<file path="config.mk">
export PLATFORM = asap7
export DESIGN_NAME = bin_to_gray_counter
export DESIGN_NICKNAME = d
export VERILOG_FILES = /design/src/rtl/bin_to_gray_counter.sv
export SDC_FILE = /design/constraint.sdc
export NUM_CORES = 1
export LEC_CHECK = 0
export ABC_AREA = 0
export ABC_CLOCK_PERIOD_IN_PS = 280
export BUFFER_PORTS_ARGS = -buffer_cell BUFx2_ASAP7_75t_R
export CORE_AREA = 1 1 5.1 5.3
export CORNER = TC
export CTS_BUF_LIST = BUFx4_ASAP7_75t_R BUFx8_ASAP7_75t_R
export DETAILED_ROUTE_END_ITERATION = 8
export DIE_AREA = 0 0 6.1 6.3
export PLACE_DENSITY = 0.8
export SYNTH_ARGS = -nofsm -noshare
export SYNTH_HDL_FRONTEND = slang
export SYNTH_SLANG_ARGS = --single-unit
</file>
<file path="constraint.sdc">
# times in ps, capacitances in fF
create_clock -name clk -period 280 [get_ports clk]
set_input_delay 28 -clock clk [delete_from_list [all_inputs] [get_ports clk]]
set_output_delay 28 -clock clk [all_outputs]
set_load 1 [all_outputs]
</file>
<file path="src/rtl/bin_to_gray_counter.sv">
// Up/down binary counter with a registered Gray-code copy of the same count.
// Supports synchronous load, wrap or saturate at the range ends, and wrap/step pulses.
module bin_to_gray_counter #(
    parameter int WIDTH   = 4,
    parameter bit WRAP_EN = 1'b1
) (
    input  logic             clk,
    input  logic             rst,
    input  logic             en,
    input  logic             up,
    input  logic             load,
    input  logic [WIDTH-1:0] load_bin,
    output logic [WIDTH-1:0] bin_out,
    output logic [WIDTH-1:0] gray_out,
    output logic             wrap,
    output logic             step
);

    localparam logic [WIDTH-1:0] MAX_VAL = {WIDTH{1'b1}};
    localparam logic [WIDTH-1:0] ZERO    = {WIDTH{1'b0}};
    localparam logic [WIDTH-1:0] ONE     = {{(WIDTH-1){1'b0}}, 1'b1};

    logic [WIDTH-1:0] next_bin;
    logic             next_wrap;
    logic             next_step;
    logic             at_end;

    // Gray is encoded from the next value so both outputs update on the same edge.
    always_comb begin
        next_bin  = bin_out;
        next_wrap = 1'b0;
        next_step = 1'b0;
        at_end    = up ? (bin_out == MAX_VAL) : (bin_out == ZERO);

        if (load) begin
            next_bin = load_bin;
        end else if (en) begin
            if (!at_end) begin
                next_bin  = up ? (bin_out + ONE) : (bin_out - ONE);
                next_step = 1'b1;
            end else if (WRAP_EN) begin
                next_bin  = up ? ZERO : MAX_VAL;
                next_step = 1'b1;
                next_wrap = 1'b1;
            end
        end
    end

    always_ff @(posedge clk) begin
        if (rst) begin
            bin_out  <= ZERO;
            gray_out <= ZERO;
            wrap     <= 1'b0;
            step     <= 1'b0;
        end else begin
            bin_out  <= next_bin;
            gray_out <= next_bin ^ (next_bin >> 1);
            wrap     <= next_wrap;
            step     <= next_step;
        end
    end

endmodule

</file>
==> results.txt, run 1 <==
Crit path required time: 316 ps
Inst Count DP: 110
Top Ports: 19
P_leak: 7.959 nW
predominant post-synthesis flop cell: DFFHQNx1
port bufs: 18
main area contributors after synthesis: DFFHQNx1 33%, XOR2x2 6.1%, NOR2x1 5.6%
Placer Congestion: 0.4699
Reg clk slew, reported paths: 14 ps
global-route wire length before repair: 235 µm
buffer count from post-CTS setup fixing: 0
Synth cell types: 26
Syn Inst Count: 63
non-filler cells, final: 114
CP Launch Type: flop
fraction of registers with async set/reset: 0
Ys Warns: 1
initial drt markers: 0
M2 wire length: 47 µm
sequential-to-total area share from yosys stat: 0.3340
TritonCTS clock tree: built
Clock Tree Root: BUFx4
CTS sink cnt: 9
Tcrit/Tclk final: 0.9505
number of vias per cell: 5.193
Yosys reg bits: 9
PwrDens: 11190 nW/µm²
first-pass iteration count of the detailed router: 1
Core Util, Final: 0.6293
Core ar.: 16.40 µm²
crit path time final: 266.1 ps
Finish-stage setup viols: 0
hpwl dp: 117.6 µm
Worst-Margin Slew: 50.34 ps
synthesized area: 7.859 µm²
Design Power: 115.5 µW
CTS buffer count: 3
crit path kind: reg -> reg
max cap viols: 0
Data arrival, critical path: 302 ps
Fmax achieved: 3758 MHz
DRT antenna net count: 0
Max rail drop VDD: 0.003465 V
setup_tns: 0 ps
Synth Area per Inst: 0.1247 µm²
# resized after CTS: 0
RSZ-0062 raised after global routing: no
Hold Fails Final Rpt: 0
Multi-input gate area: 4.301 µm²
area of the die: 38.43 µm²
H-tree levels: 1
Net count, final: 95
Clock Tree Buf Depth: 2
total grt overflow: 0
routed length per instance: 1.219 µm
Hold Crit Class: in -> reg
die height: 6.300 µm
share of cells above drive strength 1: 0.5357
largest area contributor in the netlist: DFFHQNx1
Worst slew margin: 0.8427
routed length on M3: 61 µm
Die Wd: 6.100 µm
hold slack final: 3.510 ps
M4 wire len: 17 µm
Post-Synthesis Net Count: 73
fin. max-slew vios: 0
starting density of the core: 0.4791
via count: 592
vias in the first global route: 581
# hold bufs at CTS: 0
residual DRC count: 0
Area Growth Syn to Fin: 31.35%
antenna diode count: 0
FF/Latch Area: 2.624 µm²
worst-skew pair later-pin latency: 47 ps
clk_skew: 1.274 ps
status: complete, no violations
# fillers: 84
crit-path max FO: 3
top cell type's share of synthesized area: 0.3340
final WL: 139 µm
GR Util All Layers: 0.05118
Setup crit end kind: flop
largest net degree at the start of global routing: 9
Rows: 15
==> cell usage after synthesis (2+ instances only) <==
| cell type | number |
|---|---|
| DFFHQNx1 | 9 |
| INVx1 | 8 |
| INVx2 | 5 |
| NOR2x1 | 5 |
| OA21x2 | 4 |
| AND2x2 | 3 |
| NAND2x1 | 3 |
| OR3x1 | 3 |
| XOR2x2 | 3 |
| AND3x1 | 2 |
| AOI21x1 | 2 |
| OR4x2 | 2 |
==> layout make-up <==
class | instances | area share
Multi-Input combinational cell | 38 | 0.4167
Inverter | 14 | 0.06921
Timing Repair Buffer | 19 | 0.1356
Tap cell | 30 | 0.08475
Sequential cell | 9 | 0.2542
Clock buffer | 4 | 0.03955
==> worst paths after layout <==
| check | from | to | slack, ps | cells past startpoint |
|---|---|---|---|---|
| worst max-delay path | bin_out[0] | gray_out[2] | 14 | 7 |
| worst min-delay path | rst | bin_out[0] | 4 | 2 |
| worst max register to register | bin_out[0] | gray_out[2] | 14 | 7 |
| worst min register to register | bin_out[3] | wrap | 84 | 2 |
==> flip-flops by register name, summed over array words and instances, names as in the netlist <==
name      cells
bin_out       4
wrap          1
step          1
gray_out      3
==> power by group <==
part	internal (mW)	leakage, nW	switching, mW
Sequential	0.0427	2.03	0.00207
Combinational	0.0170	5.45	0.0148
Clock	0.0254	0.477	0.0136
==> placed cells by master (no fill, tap or decap), drive strengths merged, types with 2 or more instances in the layout <==
master,instances
OR4,3
NAND2,3
AO21,2
AOI21,2
DFFHQN,9
INV,14
AND2,3
BUF,23
XOR2,3
OR3,3
AND3,2
OA21,4
NOR2,5
==> through the flow <==
stage                     setup slack, ps  instance area [µm²]
after detailed placement            11.85                9.914
after global placement              15.61                9.914
after CTS                           13.38                10.32
after global routing                7.584                10.32
after floorplan                     11.57                7.859
final                               13.87                10.32
==> logic make-up (layout without fill, tap and decap cells) <==
kind of cell / count (synthesis) / count (layout) / share of synthesized area
buffers and inverters: 16 / 37 / 0.1187
flip-flops: 9 / 9 / 0.3340
AND/OR/NAND/NOR: 22 / 22 / 0.2764
XOR/XNOR: 4 / 4 / 0.08163
AO/OA/AOI/OAI: 11 / 11 / 0.1633
adder cells (fa/ha/maj): 1 / 1 / 0.02597
==> worst max-delay path: stages (launching register included) <==
cell and delay [ps]:
DFFHQNx1 60, INVx3 14, FAx1 28, XNOR2x2 43, NOR3x1 16, OA31x2 34, AND5x1 42, AO21x2 17
==> per-layer routing <==
layer	part of all wire	global-route usage
M6	0	0
M4	0.12	0.02523
M2	0.34	0.09026
M7	0	0
M3	0.44	0.09032
M5	0.094	0.04897
Power figures use the tool's default switching activity.
==> run 2, diff against run 1 <==
CELL_PAD_IN_SITES_DETAIL_PLACEMENT = 0   (was not set)
CELL_PAD_IN_SITES_GLOBAL_PLACEMENT = 2   (was not set)
CORE_AREA = not set   (was 1 1 5.1 5.3)
CORE_UTILIZATION = 32   (was not set)
DIE_AREA = not set   (was 0 0 6.1 6.3)
GPL_ROUTABILITY_DRIVEN = 0   (was not set)
PLACE_DENSITY = 0.85   (was 0.8)
==> run 2 against run 1 <==
Design area increased by 1.7%. First-iteration DRC count unchanged. Combinational power decreased by 1%. Clock-buffer cell count unchanged. Routed wire length decreased by 2.9%.
==> results.txt, run 2 (same netlist as run 1, synthesis figures left out) <==
status: complete, no violations
Setup crit end kind: flop
Fmax achieved: 3761 MHz (about the same)
Tcrit/Tclk final: 0.9497 (about the same)
largest registers: bin_out: 4 flops, gray_out: 3 flops
Finish-stage setup viols: 0 (unchanged)
post-route cell area: 10.50 µm² (+1.7%)
Reg clk slew, reported paths: 14 ps (about the same)
Area Growth Syn to Fin: 33.57%
number of vias per cell: 4.675 (-10%)
first-pass iteration count of the detailed router: 1 (unchanged)
Rows: 18 (+3)
vias in the first global route: 555 (-4.5%)
Net count, final: 95 (unchanged)
max cap viols: 0 (unchanged)
# resized after CTS: 0 (unchanged)
Worst-Margin Slew: 48.14 ps (-2.198 ps)
hpwl dp: 111.4 µm (-5.3%)
crit-path max FO: 3 (unchanged)
crit path time final: 265.9 ps (-0.2148 ps)
total grt overflow: 0 (unchanged)
Data arrival, critical path: 303 ps (about the same)
crit path kind: reg -> reg
buffer count from post-CTS setup fixing: 0 (unchanged)
Top Ports: 19 (unchanged)
Crit path required time: 317 ps (about the same)
CP bufs+invs: 1 (unchanged)
Setup Slack @ Placement: 10.16 ps (-1.690 ps)
CP max stage delay: 61 ps (about the same)
setup_tns: 0 ps (unchanged)
most common cell after layout, fill and taps aside: BUFx2
Core Util, Final: 0.4396 (-0.1898)
hold_sp: rst
CTS sink cnt: 9 (unchanged)
via count: 561 (-5.2%)
Clock Tree Buf Depth: 2 (unchanged)
port bufs: 18 (unchanged)
final WL: 135 µm (-2.9%)
DRT antenna net count: 0 (unchanged)
largest register by flop count: bin_out
routed length per instance: 1.125 µm (-7.7%)
TritonCTS clock tree: built
commonest non-fill, non-tap cells in the layout: 18 x BUFx2, 9 x DFFHQNx1, 8 x INVx1, 5 x INVx2, 5 x NOR2x1
largest net degree at the start of global routing: 9 (unchanged)
Core ar.: 23.88 µm² (+46%)
Worst slew margin: 0.8496 (+0.006870)
Setup WS post-layout: 14.09 ps (+0.2148 ps)
worst-skew pair later-pin latency: 47 ps (about the same)
worst flop-to-flop path startpoint: bin_out[0]
P_leak: 7.959 nW (unchanged)
Die Wd: 6.955 µm (+14%)
die height: 6.955 µm (+10%)
crit path from: bin_out[0]
Top Family by Delay on Critical Path: flip-flops
post-placement cell area: 10.09 µm² (+1.8%)
area of the die: 48.37 µm² (+26%)
H-tree levels: 1 (unchanged)
Clock Tree Root: BUFx4
initial drt markers: 0 (unchanged)
# hold bufs at CTS: 0 (unchanged)
PwrDens: 11070 nW/µm² (-1.1%)
clk_skew: 0.6213 ps (-0.6526 ps)
Inst Count DP: 116 (+5.5%)
max reg flops: 4 (unchanged)
CTS buffer count: 3 (unchanged)
Hold Crit Class: in -> reg
Max rail drop VDD: 0.003533 V (+2.0%)
non-filler cells, final: 120 (+5.3%)
Hold Fails Final Rpt: 0 (unchanged)
global-route wire length before repair: 226 µm (-3.8%)
slowest CP cell: DFFHQNx1
residual DRC count: 0 (unchanged)
antenna diode count: 0 (unchanged)
CP Launch Type: flop
crit-path cells: INVx3 > FAx1 > XNOR2x2 > NOR3x1 > OA31x2 > AND5x1 > AO21x2
starting density of the core: 0.3291 (-0.1501)
fin. max-slew vios: 0 (unchanged)
share of cells above drive strength 1: 0.5357 (unchanged)
GR Util All Layers: 0.03790 (-0.01328)
RSZ-0062 raised after global routing: no
==> run 2: per-stage QoR <==
step | total power, mW | hold WS, ps
2_1_floorplan | 0.06939 | 25.28
6_report | 0.1162 | 2.974
5_1_grt | 0.1192 | 3.642
4_1_cts | 0.1164 | 2.869
3_3_place_gp | 0.07753 | 55.09
3_5_place_dp | 0.07746 | 53.35
==> run 2: worst paths after layout <==
| check | end | slack (ps) | cells after the start |
|---|---|---|---|
| max | gray_out[2] | 14 | 7 |
| min | bin_out[0] | 3 | 2 |
| max reg2reg | gray_out[2] | 14 | 7 |
| min reg2reg | wrap | 84 | 2 |
==> run 2: final cells by class <==
class	instances	area, µm²
fillers	133	13.38
multi-input cells	38	4.301
flip-flops and latches	9	2.624
repair buffers	19	1.400
well taps	36	1.050
inverters	14	0.7144
clock buffers	4	0.4082
==> run 2: worst reg2reg max path, stage by stage, from the launching register on <==
cell,delay [ps]
DFFHQNx1,61
INVx3,15
FAx1,27
XNOR2x2,43
NOR3x1,16
OA31x2,34
AND5x1,42
AO21x2,18
==> run 2: per-layer routing <==
metal,GRT usage,vias to the layer above,routed length (µm)
M2,0.07569,282,56
M6,0,0,0
M3,0.06080,26,55
M7,0,-,0
M5,0.03913,0,13
M4,0.01531,12,9
M1,-,241,-
==> run 2: report_power, final <==
group / internal, mW / switching (mW)
Combinational: 0.0170 / 0.0144
Clock: 0.0254 / 0.0147
Sequential: 0.0426 / 0.00200
Total: 0.0851 / 0.0311
==> run 3, diff against run 2 <==
CELL_PAD_IN_SITES_DETAIL_PLACEMENT = not set   (was 0)
CELL_PAD_IN_SITES_GLOBAL_PLACEMENT = not set   (was 2)
CORE_AREA = 1 1 5.1 5.3   (was not set)
CORE_UTILIZATION = not set   (was 32)
DIE_AREA = 0 0 6.1 6.3   (was not set)
PLACE_DENSITY = 0.72   (was 0.85)
==> run 3 against run 2 <==
Clock skew rose by 0.14 ps. Total power fell by 0.93%. First-iteration DRC count rose by 4. Die area shrank 21%. Cell count shrank 5.0%. Combinational power about the same. Register-to-register slack hardly changed. Sequential cell count unchanged. Sequential power is essentially flat. Critical endpoint unchanged. Largest power group unchanged.
==> results.txt, run 3 (same netlist as run 1, synthesis figures left out) <==
setup_tns: 0 ps (unchanged)
GR Util All Layers: 0.04542 (+0.007516)
TritonCTS clock tree: built
Die Wd: 6.100 µm (-12%)
DRT antenna net count: 0 (unchanged)
most common cell after layout, fill and taps aside: BUFx2
die height: 6.300 µm (-9.4%)
largest registers: bin_out: 4 flops, gray_out: 3 flops
routed length per instance: 1.140 µm (+1.4%)
first-pass iteration count of the detailed router: 3 (+2)
worst flop-to-flop path startpoint: bin_out[1]
post-placement cell area: 9.914 µm² (-1.7%)
crit path from: bin_out[1]
Finish-stage setup viols: 0 (unchanged)
residual DRC count: 0 (unchanged)
logic gate share of total power: 0.274 (+0.004)
via count: 558 (-0.53%)
Worst slew margin: 0.8414 (-0.008187)
buffer count from post-CTS setup fixing: 0 (unchanged)
Sw Ratio: 0.2609 (-0.006839)
CP Launch Type: flop
Hold Crit Class: in -> reg
share of cells above drive strength 1: 0.5357 (unchanged)
r2r setup slk: 14 ps (about the same)
CTS sink cnt: 9 (unchanged)
Data arrival, critical path: 302 ps (about the same)
crit path time final: 266.3 ps (+0.3880 ps)
max cap viols: 0 (unchanged)
Setup crit end kind: flop
hold depth: 2 (unchanged)
Worst-Margin Slew: 50.76 ps (+2.620 ps)
clock power share: 0.338 (-0.008)
H-tree levels: 1 (unchanged)
Fmax achieved: 3755 MHz (-0.15%)
total grt overflow: 0 (unchanged)
post-route cell area: 10.32 µm² (-1.7%)
crit-path max FO: 4 (+1)
Clock Tree Root: BUFx4
worst-skew pair later-pin latency: 46 ps (about the same)
status: complete, no violations
Core ar.: 16.40 µm² (-31%)
area of the die: 38.43 µm² (-21%)
Area Growth Syn to Fin: 31.35%
Crit path required time: 316 ps (about the same)
starting density of the core: 0.4791 (+0.1501)
largest net degree at the start of global routing: 9 (unchanged)
hpwl dp: 115.8 µm (+3.9%)
number of vias per cell: 4.895 (+4.7%)
clk_skew: 0.7580 ps (+0.1367 ps)
sequential share of power: 0.388 (+0.004)
commonest non-fill, non-tap cells in the layout: 18 x BUFx2, 9 x DFFHQNx1, 8 x INVx1, 5 x INVx2, 5 x NOR2x1
Int Pwr: 85.08 µW (about the same)
# hold bufs at CTS: 0 (unchanged)
antenna diode count: 0 (unchanged)
net switching power: 30.03 µW (-3.5%)
worst r2r dst: gray_out[2]
max reg flops: 4 (unchanged)
crit path kind: reg -> reg
WHS Endpoint: bin_out[1]
# resized after CTS: 0 (unchanged)
global-route wire length before repair: 222 µm (-1.8%)
FF/Latch Area: 2.624 µm² (unchanged)
Reg clk slew, reported paths: 14 ps (about the same)
Tcrit/Tclk final: 0.9511 (+0.001386)
Top Ports: 19 (unchanged)
Clock Tree Buf Depth: 2 (unchanged)
# fillers: 93 (-30%)
Net count, final: 95 (unchanged)
fin. max-slew vios: 0 (unchanged)
P_leak: 7.959 nW (unchanged)
Multi-input gate area: 4.301 µm² (unchanged)
CTS buffer count: 3 (unchanged)
r2r worst-path depth: 7 (unchanged)
final WL: 130 µm (-3.7%)
hold_sp: rst
Hold Fails Final Rpt: 0 (unchanged)
initial drt markers: 4 (+4)
Rows: 15 (-3)
largest register by flop count: bin_out
Max rail drop VDD: 0.002902 V (-18%)
RSZ-0062 raised after global routing: no
port bufs: 18 (unchanged)
PwrDens: 11150 nW/µm² (+0.75%)
vias in the first global route: 603 (+8.6%)
## run 3: cell counts in the layout (fill, tap and decap cells not counted)
No cell type changed its count.
## run 3: cell type report
cell class                      instances  share of cell area
Timing Repair Buffer                   19              0.1356
Multi-Input combinational cell         38              0.4167
Sequential cell                         9              0.2542
Clock buffer                            4             0.03955
Tap cell                               30             0.08475
Inverter                               14             0.06921
## run 3: stage by stage
step | hold slack, ps | total power, mW | utilization | setup slack [ps] | instances
after detailed placement | 53.29 | 0.07761 | 0.6044 | 10.67 | 110
after floorplan | 25.28 | 0.06939 | - | 11.57 | 63
after CTS | 3.102 | 0.1156 | 0.6293 | 12.55 | 114
after global routing | 3.504 | 0.1185 | 0.6293 | 7.395 | 114
final | 2.863 | 0.1151 | 0.6293 | 13.70 | 114
after global placement | 53.40 | 0.07716 | 0.6044 | 15.39 | 110
## run 3: worst max path at each step
stage	end	slack, ps	cells past startpoint
after floorplan	gray_out[2]	12	7
after global placement	gray_out[2]	15	7
after detailed placement	gray_out[2]	11	7
after CTS	gray_out[2]	13	7
after global routing	gray_out[2]	7	7
final	gray_out[2]	14	7
## run 3: power groups by stage
| stage | sequential [mW] | combinational [mW] | clock, mW |
|---|---|---|---|
| CTS | 0.0447 | 0.0318 | 0.0391 |
| floorplan | 0.0457 | 0.0237 | 0 |
| global placement | 0.0458 | 0.0314 | 0 |
| global route | 0.0449 | 0.0331 | 0.0405 |
| detailed placement | 0.0458 | 0.0318 | 0 |
| finish | 0.0447 | 0.0315 | 0.0389 |
## run 3: worst max-delay path, cell delays in order (launching register included)
cell and delay, ps:
DFFHQNx1 59, INVx2 17, FAx1 27, XNOR2x2 44
NOR3x1 16, OA31x2 34, AND5x1 42, AO21x2 17
## run 3: per-layer routing
metal	global-route usage	up-vias	wire length, µm
M4	0.02179	10	15
M5	0.03808	0	12
M6	0	0	0
M7	0	-	0
M1	-	241	-
M2	0.07803	273	41
M3	0.08625	34	60
